$ cat src/rtl/seg_pkg.sv
// Shared types and constants for the multiplexed 7-segment display blocks.
package seg_pkg;

  typedef enum logic [1:0] {
    RESET,
    BLANK,
    DRIVE
  } states_t;

  localparam logic [6:0] SEG_BLANK = 7'h7F;
  localparam logic [3:0] ANODE_OFF = 4'hF;

  // Active-low {g,f,e,d,c,b,a} pattern for each hex digit, index 0 first.
  localparam logic [0:15][6:0] HEX_SEG = {
    7'b1000000, 7'b1111001, 7'b0100100, 7'b0110000,
    7'b0011001, 7'b0010010, 7'b0000010, 7'b1111000,
    7'b0000000, 7'b0010000, 7'b0001000, 7'b0000011,
    7'b1000110, 7'b0100001, 7'b0000110, 7'b0001110
  };

endpackage

$ cat src/rtl/seg_hex_decode.sv
// Hex nibble to active-low 7-segment pattern; purely combinational.
module seg_hex_decode
  import seg_pkg::*;
(
  input  logic [3:0] nibble,
  output logic [6:0] segment
);

  assign segment = HEX_SEG[nibble];

endmodule

$ cat src/rtl/seg_scan_ctrl.sv
// Scan controller for a 4-digit multiplexed 7-segment display.
// Double-buffers the display value and commits it only at frame ends.
//
//   state | meaning
//   RESET | held in reset, all outputs off
//   BLANK | anti-ghosting gap, all anodes off
//   DRIVE | digit idx driven (unless leading-zero blanked)
module seg_scan_ctrl
  import seg_pkg::*;
#(
  parameter int TICK_DIV = 100000,
  parameter int GAP_CYC  = 500
) (
  input  logic        clk,
  input  logic        rst,
  input  logic        wr_valid,
  output logic        wr_ready,
  input  logic [15:0] wr_data,
  input  logic [3:0]  wr_dp,
  input  logic        wr_lzb,
  output logic [6:0]  segment,
  output logic        dp,
  output logic [3:0]  anode,
  output logic        frame_done
);

  localparam int CW = $clog2(TICK_DIV);
  // Slot timers count down to zero, so the load value is the length minus one.
  localparam logic [CW-1:0] GAP_LOAD = CW'(GAP_CYC - 1);
  localparam logic [CW-1:0] DRV_LOAD = CW'(TICK_DIV - GAP_CYC - 1);

  states_t       state, state_nx;
  logic [CW-1:0] cnt, cnt_nx;
  logic [1:0]    idx, idx_nx;
  logic          frame_end;
  logic          fd_nx;

  logic [15:0]   disp_data, shd_data;
  logic [3:0]    disp_dp, shd_dp;
  logic          disp_lzb, shd_lzb;
  logic          pending, pending_nx;
  logic          accept, commit;

  logic [3:0]    zero_nib;
  logic [3:0]    blank_mask;
  logic [3:0]    nib_sel;
  logic [6:0]    seg_dec;

  assign zero_nib[3] = (disp_data[15:12] == 4'h0);
  assign zero_nib[2] = (disp_data[11:8]  == 4'h0);
  assign zero_nib[1] = (disp_data[7:4]   == 4'h0);
  assign zero_nib[0] = (disp_data[3:0]   == 4'h0);

  // A digit is blanked only while it and every digit to its left are zero.
  assign blank_mask[3] = disp_lzb & zero_nib[3];
  assign blank_mask[2] = blank_mask[3] & zero_nib[2];
  assign blank_mask[1] = blank_mask[2] & zero_nib[1];
  assign blank_mask[0] = 1'b0;

  // Outputs are computed for the digit about to be driven, not the current one.
  assign nib_sel = disp_data[{idx_nx, 2'b00} +: 4];

  seg_hex_decode u_dec (
    .nibble  (nib_sel),
    .segment (seg_dec)
  );

  assign accept     = wr_valid & wr_ready;
  assign commit     = frame_end & pending;
  assign pending_nx = accept | (pending & ~commit);

  // Next-state, slot timer and digit index sequencing.
  always_comb begin
    state_nx  = state;
    cnt_nx    = cnt;
    idx_nx    = idx;
    frame_end = 1'b0;
    case (state)
      RESET: begin
        state_nx = BLANK;
        cnt_nx   = GAP_LOAD;
        idx_nx   = 2'd3;
      end
      BLANK: begin
        if (cnt == '0) begin
          state_nx = DRIVE;
          cnt_nx   = DRV_LOAD;
        end else begin
          cnt_nx = cnt - CW'(1);
        end
      end
      DRIVE: begin
        if (cnt == '0) begin
          state_nx  = BLANK;
          cnt_nx    = GAP_LOAD;
          idx_nx    = idx - 2'd1;
          frame_end = (idx == 2'd0);
        end else begin
          cnt_nx = cnt - CW'(1);
        end
      end
      default: begin
        state_nx = RESET;
        cnt_nx   = '0;
        idx_nx   = 2'd3;
      end
    endcase
    fd_nx = (state_nx == DRIVE) && (idx_nx == 2'd0) && (cnt_nx == '0);
  end

  // FSM state plus registered pin outputs, updated together so pins never glitch.
  always_ff @(posedge clk or posedge rst) begin
    if (rst) begin
      state      <= RESET;
      cnt        <= '0;
      idx        <= 2'd3;
      anode      <= ANODE_OFF;
      segment    <= SEG_BLANK;
      dp         <= 1'b1;
      frame_done <= 1'b0;
    end else begin
      state      <= state_nx;
      cnt        <= cnt_nx;
      idx        <= idx_nx;
      frame_done <= fd_nx;
      if (state_nx == DRIVE && !blank_mask[idx_nx]) begin
        anode   <= ~(4'b0001 << idx_nx);
        segment <= seg_dec;
        dp      <= ~disp_dp[idx_nx];
      end else begin
        anode   <= ANODE_OFF;
        segment <= SEG_BLANK;
        dp      <= 1'b1;
      end
    end
  end

  // Shadow/display double buffer; a commit needs pending set before the frame-end edge.
  always_ff @(posedge clk or posedge rst) begin
    if (rst) begin
      shd_data  <= 16'h0000;
      shd_dp    <= 4'b0000;
      shd_lzb   <= 1'b0;
      disp_data <= 16'h0000;
      disp_dp   <= 4'b0000;
      disp_lzb  <= 1'b0;
      pending   <= 1'b0;
      wr_ready  <= 1'b0;
    end else begin
      if (accept) begin
        shd_data <= wr_data;
        shd_dp   <= wr_dp;
        shd_lzb  <= wr_lzb;
      end
      if (commit) begin
        disp_data <= shd_data;
        disp_dp   <= shd_dp;
        disp_lzb  <= shd_lzb;
      end
      pending  <= pending_nx;
      wr_ready <= ~pending_nx;
    end
  end

endmodule

$ cat config.mk
export PLATFORM = ihp-sg13g2
export DESIGN_NAME = seg_scan_ctrl
export DESIGN_NICKNAME = d
export VERILOG_FILES = /design/src/rtl/seg_pkg.sv /design/src/rtl/seg_hex_decode.sv /design/src/rtl/seg_scan_ctrl.sv
export SDC_FILE = /design/constraint.sdc
export NUM_CORES = 1
export LEC_CHECK = 0
export BUFFER_PORTS_ARGS = -buffer_cell sg13g2_buf_2
export CAP_MARGIN = 20
export CORE_MARGIN = 20
export CORE_UTILIZATION = 35
export DETAILED_ROUTE_END_ITERATION = 12
export HOLD_SLACK_MARGIN = 0.1
export PLACE_DENSITY = 0.6
export SETUP_SLACK_MARGIN = 0.4
export SLEW_MARGIN = 20
export SYNTH_ARGS = -nofsm -noshare
export SYNTH_HDL_FRONTEND = slang
export SYNTH_SLANG_ARGS = --single-unit
$ cat constraint.sdc
create_clock -name clk -period 2.6 [get_ports clk]
set_input_delay 0.52 -clock clk [delete_from_list [all_inputs] [get_ports clk]]
set_output_delay 0.52 -clock clk [all_outputs]
set_load 0.005 [all_outputs]
# Yosys cells after proc, flatten, opt, wreduce, memory -nomap -nowiden

Memories as Yosys holds them, arrays and structs flattened.
Cells that the tools add are included.

$add $sub $neg: 2
Eq/ne operators: 3
Reduce and logical (&&, ||, !) cells: 12
Multipliers: 0
Order comparisons: 2
Multiplexer cells: 19
Bitwise logic cells: 12
Shifts and indexed selects: 2
Div/mod/pow operators: 0

Operators with widths:

| kind                    | count |
|---|---|
| $pmux W17 S3            | 1 |
| $logic_not A17 Y1       | 2 |
| $mux W17                | 2 |
| $mux W7                 | 3 |
| $sub A17 B1 Y17 const B | 1 |
| $shiftx A16 B5 Y4       | 1 |
| $logic_not A4 Y1        | 3 |
| $and A1 B1 Y1           | 6 |
| $logic_not A2 Y1        | 3 |
| $mux W2                 | 3 |
| $pmux W2 S3             | 1 |
| $ge A5 B5 Y1 const B    | 1 |
| $mux W1                 | 5 |
| $not A4 Y5              | 1 |
| $bmux W1 S2             | 2 |
| $eq A2 B2 Y1 const B    | 2 |
| $mux W4                 | 1 |
| $not A4 Y4              | 1 |
| $pmux W2 S2             | 1 |
| $shl A1 B2 Y4 const A   | 1 |
| $logic_and A1 B1 Y1     | 3 |
| $lt A2 B3 Y1 const B    | 1 |
| $not A1 Y1              | 3 |
| $eq A2 B1 Y1 const B    | 1 |
| 3 further kinds         | 3 |

Latch bits: 0
Output and inout bits: 14
Bits in registers: 78
Memory bits (writable): 0
Input bits: 24
Word-level logic and storage cells: 68
Memory bits (read-only): 112
Memories: 1

Memory list:

| name             | depth | bits a word | read ports | clocked after Yosys merged registers in | wr ports | line                | source |
|---|---|---|---|---|---|---|---|
| (name not given) | 16    | 7           | 1          | 0                                       | 0        | seg_hex_decode.sv:9 | `assign segment = HEX_SEG[nibble];` |

# Longest topological paths before layout

Gate-level depths: netlist of run 1.

Word-level depth: 9
Mapped depth: 10
Mapped depth without buffers: 7

# Cells and area by module

A second synthesis of run 1 with hierarchy kept.

Cell total of the unflattened synthesis: 356
Area total of the unflattened synthesis: 7084.7 µm²

By module, submodules not included:

| module         | cells each | area each (µm²) | seq. area each (µm²) | times used |
|---|---|---|---|---|
| seg_scan_ctrl  | 319        | 6674.8          | 3821.1               | 1 |
| seg_hex_decode | 37         | 409.9           | 0.0                  | 1 |

# Least setup slack after synthesis of run 1

Ideal clock, no wire load.

Path type: register to register
Start: reg cnt[0]
End: reg segment[3]
Path buffers: 2
Slack: 969 ps
Stages on the path, launching flop included: 10
Arrival time: 1510 ps
Clock period less this slack: 1631 ps
Setup time: 122 ps
Required time: 2478 ps
Cell sequence: dfrbpq_1 -> nor4_2 -> and3_1 -> buf_8 -> a22oi_1 -> o21ai_1 -> and2_1 -> buf_2 -> mux4_1 -> nor2_1

Longest elaborated chain between the ends: 9
Elaborated cells between the ends (all ways): 17
Classes of those cells: eq/ne (1); shift (1); mux (10); bitwise (1); reduce/logical (3); memory (1)

RTL lines:

| item                                        | line                                     | source |
|---|---|---|
| start: declaration                          | seg_scan_ctrl.sv:33                      | `logic [CW-1:0] cnt, cnt_nx;` |
| start signal: assignment                    | seg_scan_ctrl.sv:123                     | `cnt <= cnt_nx;` |
| $logic_not A17 Y1 *                         | seg_scan_ctrl.sv:85, seg_scan_ctrl.sv:93 |  |
| $mux W2                                     | seg_scan_ctrl.sv:93                      | `if (cnt == '0) begin` |
| $pmux W2 S2                                 | seg_scan_ctrl.sv:78                      | `case (state)` |
| $shiftx A16 B5 Y4                           | seg_scan_ctrl.sv:61                      | `assign nib_sel = disp_data[{idx_nx, 2'b00} +: 4];` |
| $not A4 Y5 (not written as such)            | seg_hex_decode.sv:9                      |  |
| $mem_v2 Z16 W7                              | n/a                                      |  |
| $mux W7 (not written as such) (2 in series) | seg_hex_decode.sv:9                      |  |
| $mux W7 *                                   | seg_scan_ctrl.sv:126                     | `if (state_nx == DRIVE && !blank_mask[idx_nx]) begin` |
| end signal: assignment                      | seg_scan_ctrl.sv:128                     | `segment <= seg_dec;` |
| end: declaration                            | seg_scan_ctrl.sv:21                      | `output logic [6:0] segment,` |

Mark *: on every way between the ends. The rest lies on a longest branch, timed or not. The select of a mux whose other input is x is not followed.
A chain may end at the register's enable or synchronous reset.

# Worst setup path after layout of run 1

Start: reg cnt[0]
End: reg segment[1]

Same word-level chain as after synthesis.

==> results of run 1 <==
## through the flow
stage	setup slack, ns	std cells	utilization [%]	power (mW)	hold slack, ns
3_3_place_gp	0.691	421	37.8	1.65	0.307
4_1_cts	0.628	440	41.6	2.96	0.306
3_5_place_dp	0.632	421	37.8	1.65	0.296
2_1_floorplan	0.518	374	-	1.64	0.276
6_report	0.592	440	41.6	2.93	0.304
5_1_grt	0.402	440	41.6	3.01	0.313
## kinds of logic after synthesis
group | count (synthesis)
and+or+nand+nor | 138
DFF | 78
AOI/OAI and AO/OA | 56
muxes | 50
buffers and inverters | 40
xor gates and xnor gates | 12
## critical path: stages (launching register included)
cell	delay (ns)
sg13g2_dfrbpq_1	0.24
sg13g2_nor4_2	0.28
sg13g2_and3_1	0.20
sg13g2_buf_1	0.16
sg13g2_a22oi_1	0.19
sg13g2_o21ai_1	0.31
sg13g2_a221oi_1	0.21
sg13g2_a21o_1	0.16
sg13g2_a221oi_1	0.11
## state kept, by name, indices dropped and copies added, names as in the netlist
signal and count:
segment 7, dp 1, idx 2, shd_lzb 1
disp_dp 4, cnt 17, shd_dp 4, wr_ready 1
shd_data 16, disp_lzb 1, anode 4, disp_data 16
pending 1, frame_done 1, state 2
## layer usage
metal   vias up  wire length, um
Metal4        4              439
Metal3       80             5610
Metal2     1348             6170
Metal5        -               25
Metal1     1546                -
## power by group
part,internal [mW],switching [mW]
combinational,0.0113,0.0184
clock,0.922,0.370
sequential,1.61,0
total,2.54,0.389
## worst min path at each step
| stage | startpoint | to | cells after the start |
|---|---|---|---|
| after floorplan | cnt[16] | cnt[16] | 2 |
| final | cnt[16] | cnt[16] | 2 |
| after CTS | cnt[16] | cnt[16] | 2 |
| after global routing | shd_dp[2] | disp_dp[2] | 1 |
| after global placement | cnt[16] | cnt[16] | 2 |
| after detailed placement | cnt[16] | cnt[16] | 2 |
## cell usage in the layout (no fill, tap or decap), types with 9 or more instances in the layout
cell type        instances
sg13g2_buf_1            29
sg13g2_a221oi_1          9
sg13g2_nor4_1           16
sg13g2_buf_2            37
sg13g2_dfrbpq_1         78
sg13g2_o21ai_1          18
sg13g2_mux2_1           49
sg13g2_nand2_1          20
sg13g2_nand3_1          26
sg13g2_nor2_1           20
sg13g2_a21oi_1          21
sg13g2_buf_16           16
sg13g2_inv_1            23
sg13g2_nor3_1           12
## layout make-up
type                            count  area, um2  area share, %
Clock buffer                       17        749           9.06
Clock inverter                      2       10.9          0.132
Inverter                           21        114           1.38
Sequential cell                    78       3820           46.2
Multi-Input combinational cell    256       3030           36.7
Timing Repair Buffer               66        546           6.60
==> results.yml, run 1 <==
cts:
  cts.clk_slew.worst_paths_ns: 0.03
  cts_root_buf: "sg13g2_buf_8"
  clock_latency_ns: 0.30
  cts_made_buffers: 17
  tritoncts_num_sinks: 78
  postCtsSetupRepairBufs: 0
  ctsLongestPathBuffers: 2
  tritoncts: "done"
  postCtsResizedCells: 0
  clock_tree.htree_level_count: 4
  ctsHoldBuffers: 0
timing:
  report.final.hold_viol_count: 0
  setup_viol: 0
  maxSlewViolCount: 0
  grt_setup_unrepaired: "false"
  post-route-min-period_ns: 2.01
  fmax_ghz: 0.498
  clock_skew_ns: 0.0126
  fin_tns_setup_ns: 0
  worst_slew_pin_slew_ns: 0.336
  min_period_over_period_pct: 77.2
  pins_over_their_fanout_limit: 1
  relSlewSlack_pct: 86.6
global_route:
  grt.metal3_usage_pct: 8.77
  maximum_number_of_pins_on_one_net_before_global_route_repair: 17
  grt_most_used_layer: "Metal2"
  grt_first_pass_wirelength_um: 19700
  globalRoutemetal2Util_pct: 12.4
  grt.overflow.total: 0
  grt_util_all_layers_pct: 5.22
  global_route.usage.metal4_pct: 0.0809
  antenna_violations_before_repair: 0
  vias_in_the_first_global_route: 3125
finish:
  filler_instances: 1174
  area_delta_synth_final_pct: 16.1
  post-route-cell-area_um2: 8280
  post_route_cells_drive_above_1_share_pct: 14.1
  final_net_count: 464
  diodes: 0
min_path:
  min_path_type: "flop to flop"
logic_synthesis:
  dominantRegCellSynth: "sg13g2_dfrbpq_1"
  synth_compound_gate_area_share_pct: 8.14
  yosys.cell_count.top_type: "sg13g2_dfrbpq_1"
  post_synth_xor_area_fraction_pct: 2.44
  synth.cells.most_frequent: "sg13g2_dfrbpq_1 (78), sg13g2_mux2_1 (49), sg13g2_nand3_1 (26)"
  post_synth_and_or_nand_nor_area_fraction_pct: 19.0
  ys_seq_area_share_pct: 53.6
  syn-mean-instance-area_um2: 19.1
  synth_comb_area_leader: "simple AND/OR/NAND/NOR gates"
  synth_area_leaders: "sg13g2_dfrbpq_1 (54%), sg13g2_mux2_1 (12%), sg13g2_nand3_1 (3.3%)"
  yosys-mux-area-fraction_pct: 13.0
  syn-num-nets: 398
  yosysTopAreaCell: "sg13g2_dfrbpq_1"
  netlist_area_um2: 7130
  yosys_warnings: 1
  synth-seq-cells: 78
  synth.top_cell.area_share_pct: 53.6
  synthDistinctLibCells: 31
  netlist_instances: 374
critical_path:
  crit_start_category: "flop"
  critPathLaunch: "cnt[0]"
  worst_r2r_endpoint: "segment[1]"
  setup.worst_path.end_class: "flop"
  critical_path.reg2reg.startpoint: "cnt[0]"
  crit_end: "segment[1]"
  timing.reg2reg.setup_slack_ns: 0.59
  cp_data_arrival_time_ns: 2.16
  crit_type: "flop to flop"
  maximum_fanout_encountered_on_the_critical_timing_path: 8
  critPathRequiredTime_ns: 2.75
  r2r.worst_path.cells: 8
routing:
  wirelength_um: 12200
  initialDrtViolationCount: 141
  drc: 0
  route.vias.total: 2978
  routed_via_density: 6.77
  ant_nets: 0
  wire_per_inst_um: 27.8
  detailed_router_iteration_count_before_antenna_repair: 4
die:
  tap-cell-count: 0
  start_util_pct: 35.9
  pin_count: 38
  core_area_um2: 19900
  die-width_um: 183
  die_h_um: 183
  die_area_um2: 33400
  row_count: 37
placed_design:
  detailedPlacementHpwl_um: 9560
  port_buffers: 37
  gp_routability_congestion: 0.493
  postPlaceCellArea_um2: 7520
power:
  power.static_leakage_nw: 780
  power.density_nw_per_um2: 354
  irDropWorstVdd_mv: 4.31
job:
  cap_viol_max_count: 0
status:
  failing_checks: "fanout limit"
  status: "complete, but fails checks"
(Power assumes the default switching activity.)
==> run 2, diff against run 1 <==
--- a/config.mk
+++ b/config.mk
@@ -5,6 +5,7 @@
 export SDC_FILE = /design/constraint.sdc
 export NUM_CORES = 1
 export LEC_CHECK = 0
+export ABC_AREA = 1
 export BUFFER_PORTS_ARGS = -buffer_cell sg13g2_buf_2
 export CAP_MARGIN = 20
 export CORE_MARGIN = 20
==> constraint.sdc (replaced) <==
create_clock -name clk -period 1.9 [get_ports clk]
set_input_delay 0.38 -clock clk [delete_from_list [all_inputs] [get_ports clk]]
set_output_delay 0.38 -clock clk [all_outputs]
set_load 0.005 [all_outputs]
==> results.yml, run 2 <==
status:
  status: "complete, but fails checks"
  failing_checks: "fanout limit, setup timing"
global_route:
  maximum_number_of_pins_on_one_net_before_global_route_repair: 17
  grt_first_pass_wirelength_um: 19000
  vias_in_the_first_global_route: 3173
  grt.overflow.total: 0
  antenna_violations_before_repair: 0
  grt_util_all_layers_pct: 5.32
placed_design:
  gp_routability_congestion: 0.494
  postPlaceCellArea_um2: 7550
  placed_cells: 531
  detailedPlacementHpwl_um: 8510
  port_buffers: 37
routing:
  wirelength_um: 12500
  detailed_router_iteration_count_before_antenna_repair: 4
  route.vias.total: 3220
  drc: 0
  wire_per_inst_um: 20.2
  ant_nets: 0
  initialDrtViolationCount: 133
  routed_via_density: 5.21
logic_synthesis:
  ys_seq_area_share_pct: 57.8
  netlist_area_um2: 6620
  syn-mean-instance-area_um2: 15.5
  yosysTopAreaCell: "sg13g2_dfrbpq_1"
  dominantRegCellSynth: "sg13g2_dfrbpq_1"
  synth-seq-cells: 78
  synth.cells.most_frequent: "sg13g2_dfrbpq_1 (78), sg13g2_inv_1 (78), sg13g2_nand2_1 (64)"
  synth_area_leaders: "sg13g2_dfrbpq_1 (58%), sg13g2_nand2_1 (7.0%), sg13g2_inv_1 (6.4%)"
  synth.top_cell.area_share_pct: 57.8
  syn-num-nets: 450
  netlist_instances: 426
  synthDistinctLibCells: 26
  yosys_warnings: 1
cts:
  tritoncts_num_sinks: 78
  tritoncts: "done"
  ctsLongestPathBuffers: 2
  cts.clk_slew.worst_paths_ns: 0.03
  clock_tree.htree_level_count: 4
  ctsHoldBuffers: 0
  cts_made_buffers: 17
  clock_latency_ns: 0.33
  cts_root_buf: "sg13g2_buf_4"
die:
  die_area_um2: 31500
  die-width_um: 177
  core_area_um2: 18200
  pin_count: 38
  start_util_pct: 36.4
  row_count: 35
  tap-cell-count: 0
  die_h_um: 177
finish:
  final_net_count: 629
  reg_top3: "cnt: 17 flops, disp_data: 16 flops, shd_data: 16 flops"
  largest_register_ffs: 17
  post-route-cell-area_um2: 9120
  diodes: 0
  finish.cell_count_without_fillers: 618
  post_route_cells_drive_above_1_share_pct: 30.7
  area_delta_synth_final_pct: 37.8
  layout.cells.most_common: "sg13g2_buf_1"
  layout_common_cells: "sg13g2_buf_1 (107), sg13g2_dfrbpq_1 (77), sg13g2_inv_1 (70), sg13g2_buf_2 (54), sg13g2_nand2_1 (38)"
  final-seq-area_um2: 3820
  register_ranked_first_by_flip_flop_count: "cnt"
  multi_input_comb_area_um2: 2550
  filler_instances: 1063
power:
  irDropWorstVdd_mv: 4.05
  power.density_nw_per_um2: 408
  power.static_leakage_nw: 617
critical_path:
  slowest_stage_cell_on_the_critical_path: "sg13g2_nand4_1"
  critPathMostFrequentCell: "sg13g2_buf_1"
  cp_data_arrival_time_ns: 2.64
  maximum_fanout_encountered_on_the_critical_timing_path: 3
  timing.reg2reg.setup_slack_ns: -0.55
  crit_type: "flop to flop"
  critPathMaxStageDelay_ns: 0.19
  setup.worst_path.end_class: "flop"
  critPathRequiredTime_ns: 2.09
  crit_start_category: "flop"
timing:
  maxSlewViolCount: 0
  finalWorstSetupSlack_ns: -0.546
  report.final.hold_viol_count: 0
  relSlewSlack_pct: 90.8
  fmax_ghz: 0.409
  worst_slew_pin_slew_ns: 0.231
  pins_over_their_fanout_limit: 1
  setup_viol: 41
  clock_skew_ns: 0.00546
  post-route-min-period_ns: 2.45
  min_period_over_period_pct: 129
  grt_setup_unrepaired: "true"
min_path:
  min_path_type: "input pin to flop"
job:
  cap_viol_max_count: 0
-- run 2: path summary, 6_finish.rpt --
check,startpoint,end,depth (start not counted)
worst max-delay path,cnt[0],frame_done,26
worst min-delay path,wr_data[14],shd_data[14],3
worst max register to register,cnt[0],frame_done,26
worst min register to register,disp_dp[0],disp_dp[0],2
max in group asynchronous,rst,anode[0],4
min in group asynchronous,rst,disp_data[5],2
-- run 2: timing repair --
item,in CTS,in global routing
setup buffers,28,27
setup endpoints to repair,52,53
resized for setup,64,46
pin swaps,15,13
-- run 2: stage by stage --
step / setup WS, ns / TNS [ns] / total power, mW / utilization [%] / hold slack, ns
global placement: -0.378 / -4.00 / 2.57 / 41.5 / 0.280
global route: -0.738 / -21.17 / 3.85 / 50.2 / 0.189
detailed placement: -0.466 / -6.67 / 2.59 / 41.5 / 0.282
floorplan: -0.459 / -6.47 / 2.52 / - / 0.268
CTS: -0.347 / -6.55 / 3.75 / 47.8 / 0.206
finish: -0.546 / -11.79 / 3.72 / 50.2 / 0.221
-- run 2: cells by family after synthesis --
kind of cell	Yosys count	share of synthesized area [%]
AND/OR/NAND/NOR	181	22.8
buffers and inverters	92	8.56
flip-flops	78	57.8
AO/OA/AOI/OAI	69	9.49
XOR/XNOR	4	0.878
multiplexers	2	0.549
-- run 2: worst max-delay path: cells and delay by family (launching register included) --
kind | cells | cell delay, ns
buffers and inverters | 16 | 1.09
AOI/OAI and AO/OA | 1 | 0.07
DFF | 1 | 0.18
and+or+nand+nor | 9 | 0.95
-- run 2: report_power, final --
part / internal [mW] / switching, mW
logic: 0.0599 / 0.0983
registers: 2.38 / 0.0220
clock network: 0.714 / 0.449
-- run 2: layout make-up --
| type | count | share of cell area [%] |
|---|---|---|
| flip-flops and latches | 78 | 41.9 |
| multi-input cells | 256 | 27.9 |
| repair buffers | 171 | 19.4 |
| clock buffers | 30 | 5.33 |
| inverters | 81 | 5.33 |
| clock inverters | 2 | 0.119 |
-- run 2: layer usage --
metal   wire (um)  vias to the layer above  share of wire (%)  track usage, %
Metal5          0                        -                  0               0
Metal4        405                        0                3.2           0.145
Metal3       4980                       53                 40            8.01
Metal2       7100                     1383                 57            13.8
Metal1          -                     1784                  -               -
==> run 3, diff against run 2 <==
--- a/config.mk
+++ b/config.mk
@@ -9,10 +9,11 @@
 export BUFFER_PORTS_ARGS = -buffer_cell sg13g2_buf_2
 export CAP_MARGIN = 20
 export CORE_MARGIN = 20
-export CORE_UTILIZATION = 35
+export CORE_UTILIZATION = 58
 export DETAILED_ROUTE_END_ITERATION = 12
 export HOLD_SLACK_MARGIN = 0.1
-export PLACE_DENSITY = 0.6
+export PLACE_DENSITY = 0.88
+export RECOVER_POWER = 100
 export SETUP_SLACK_MARGIN = 0.4
 export SLEW_MARGIN = 20
 export SYNTH_ARGS = -nofsm -noshare
==> results.yml, run 3 (synthesis gave the netlist of run 2 again) <==
status:
  status: "complete, but fails checks"
  failing_checks: "fanout limit, setup timing"
routing:
  route.vias.total: 3605
  drc: 0
  initialDrtViolationCount: 359
  routed_via_density: 5.92
  wirelength_um: 15500
  wire_per_inst_um: 25.5
  ant_nets: 0
  detailed_router_iteration_count_before_antenna_repair: 4
finish:
  layout.cells.most_common: "sg13g2_buf_1"
  reg_top3: "cnt: 17 flops, disp_data: 16 flops, shd_data: 16 flops"
  finish.cell_count_without_fillers: 609
  layout_common_cells: "sg13g2_buf_1 (109), sg13g2_dfrbpq_1 (76), sg13g2_inv_1 (73), sg13g2_buf_2 (43), sg13g2_nor2_1 (39)"
  diodes: 0
  post_route_cells_drive_above_1_share_pct: 28.2
  final_net_count: 620
  post-route-cell-area_um2: 9030
  filler_instances: 384
  register_ranked_first_by_flip_flop_count: "cnt"
  largest_register_ffs: 17
  area_delta_synth_final_pct: 36.6
timing:
  finalWorstSetupSlack_ns: -0.702
  final.hold.worst_slack_ns: 0.218
  grt_setup_unrepaired: "true"
  min_period_over_period_pct: 137
  clock_skew_ns: 0.0101
  pins_over_their_fanout_limit: 1
  maxSlewViolCount: 0
  post-route-min-period_ns: 2.60
  relSlewSlack_pct: 90.4
  worst_slew_pin_slew_ns: 0.240
  fmax_ghz: 0.384
  setup_viol: 46
  report.final.hold_viol_count: 0
cts:
  cts.clk_slew.worst_paths_ns: 0.03
  clock_latency_ns: 0.34
  tritoncts_num_sinks: 78
  ctsLongestPathBuffers: 2
  clock_tree.htree_level_count: 4
  tritoncts: "done"
  cts_made_buffers: 17
  cts_root_buf: "sg13g2_buf_4"
min_path:
  min_path_type: "input pin to flop"
die:
  die_area_um2: 21500
  start_util_pct: 60.8
  row_count: 27
  tap-cell-count: 0
  die-width_um: 147
  pin_count: 38
  core_area_um2: 10900
  die_h_um: 147
global_route:
  grt.overflow.total: 0
  maximum_number_of_pins_on_one_net_before_global_route_repair: 17
  grt_util_all_layers_pct: 9.06
  vias_in_the_first_global_route: 3337
  antenna_violations_before_repair: 0
  grt_first_pass_wirelength_um: 21800
placed_design:
  placed_cells: 528
  postPlaceCellArea_um2: 7560
  detailedPlacementHpwl_um: 8930
  gp_routability_congestion: 0.494
  port_buffers: 37
critical_path:
  crit_start_category: "flop"
  maximum_fanout_encountered_on_the_critical_timing_path: 5
  critPathRequiredTime_ns: 2.12
  setup.worst_path.end_class: "flop"
  cp_data_arrival_time_ns: 2.82
  crit_type: "flop to flop"
power:
  seqPwrFrac_pct: 64.0
  power.static_leakage_nw: 195
  fin_total_pwr_mw: 3.76
  power.internal_mw: 3.15
  power.density_nw_per_um2: 416
  power_switching_share_pct: 16.2
  p_switching_mw: 0.607
  p_clk_share_pct: 31.5
  irDropWorstVdd_mv: 4.09
  comb_power_share_pct: 4.5
job:
  cap_viol_max_count: 0
-- run 3: changes by cell type in the layout (fill, tap and decap cells not counted), sizes merged --
cell / delta
buf: -9
-- run 3: critical path, stage by stage, from the launching register on --
cell             delay, ns
sg13g2_dfrbpq_1       0.18
sg13g2_inv_1          0.05
sg13g2_nand4_1        0.19
sg13g2_nor3_2         0.15
sg13g2_nand4_1        0.20
sg13g2_nor3_2         0.14
sg13g2_nand4_1        0.17
sg13g2_nor3_2         0.21
sg13g2_nand4_1        0.24
sg13g2_buf_1          0.13
sg13g2_nand2_2        0.04
sg13g2_nor2b_2        0.07
sg13g2_buf_1          0.08
sg13g2_nand3_1        0.04
sg13g2_nand3_1        0.12
sg13g2_buf_8          0.12
sg13g2_nor2_2         0.10
sg13g2_nand3_1        0.14
sg13g2_nand2_1        0.07
sg13g2_nor2_1         0.04
-- run 3: final cells by class --
class | count | area, um2 | share of cell area, %
clock inverter | 2 | 10.9 | 0.121
clock buffer | 30 | 486 | 5.38
multi-input combinational | 256 | 2520 | 27.9
inverter | 81 | 481 | 5.32
sequential | 78 | 3820 | 42.3
timing repair buffer | 162 | 1710 | 19.0
-- run 3: repair_timing --
action | 4_1_cts | 5_1_grt
endpoints found under the setup margin | 52 | 54
setup buffers | 36 | 13
gates resized for setup | 43 | 67
gates cloned | 0 | 0
hold buffers | 0 | 0
pin swaps | 9 | 31
-- run 3: per-layer routing --
layer | GRT usage [%] | wire, um | vias to the layer above
Metal1 | - | - | 1762
Metal2 | 26.2 | 8530 | 1645
Metal3 | 11.3 | 5550 | 196
Metal4 | 0.666 | 1430 | 2
Metal5 | 0 | 11 | -
-- run 3: worst paths after layout --
check	from	end	slack, ns	cells past startpoint
min reg2reg	shd_data[15]	shd_data[15]	0.30	2
min in group asynchronous	rst	disp_data[6]	0.37	2
max reg2reg	cnt[2]	segment[1]	-0.70	19
min	wr_data[12]	shd_data[12]	0.22	3
max in group asynchronous	rst	shd_dp[1]	0.90	5
max	cnt[2]	segment[1]	-0.70	19
-- run 3: through the flow --
step | TNS, ns | util [%] | setup slack [ns]
after floorplan | -6.47 | - | -0.459
after global placement | -1.92 | 69.5 | -0.217
after detailed placement | -5.12 | 69.5 | -0.393
after CTS | -6.06 | 79.3 | -0.343
after global routing | -27.21 | 83.1 | -0.910
final | -19.19 | 83.1 | -0.702
-- run 3: power by group through the flow --
stage | clock network, mW | registers (mW) | logic [mW]
3_5_place_dp | 0 | 2.42 | 0.164
5_1_grt | 1.26 | 2.41 | 0.191
3_3_place_gp | 0 | 2.42 | 0.150
6_report | 1.19 | 2.40 | 0.169
2_1_floorplan | 0 | 2.42 | 0.103
4_1_cts | 1.17 | 2.40 | 0.165
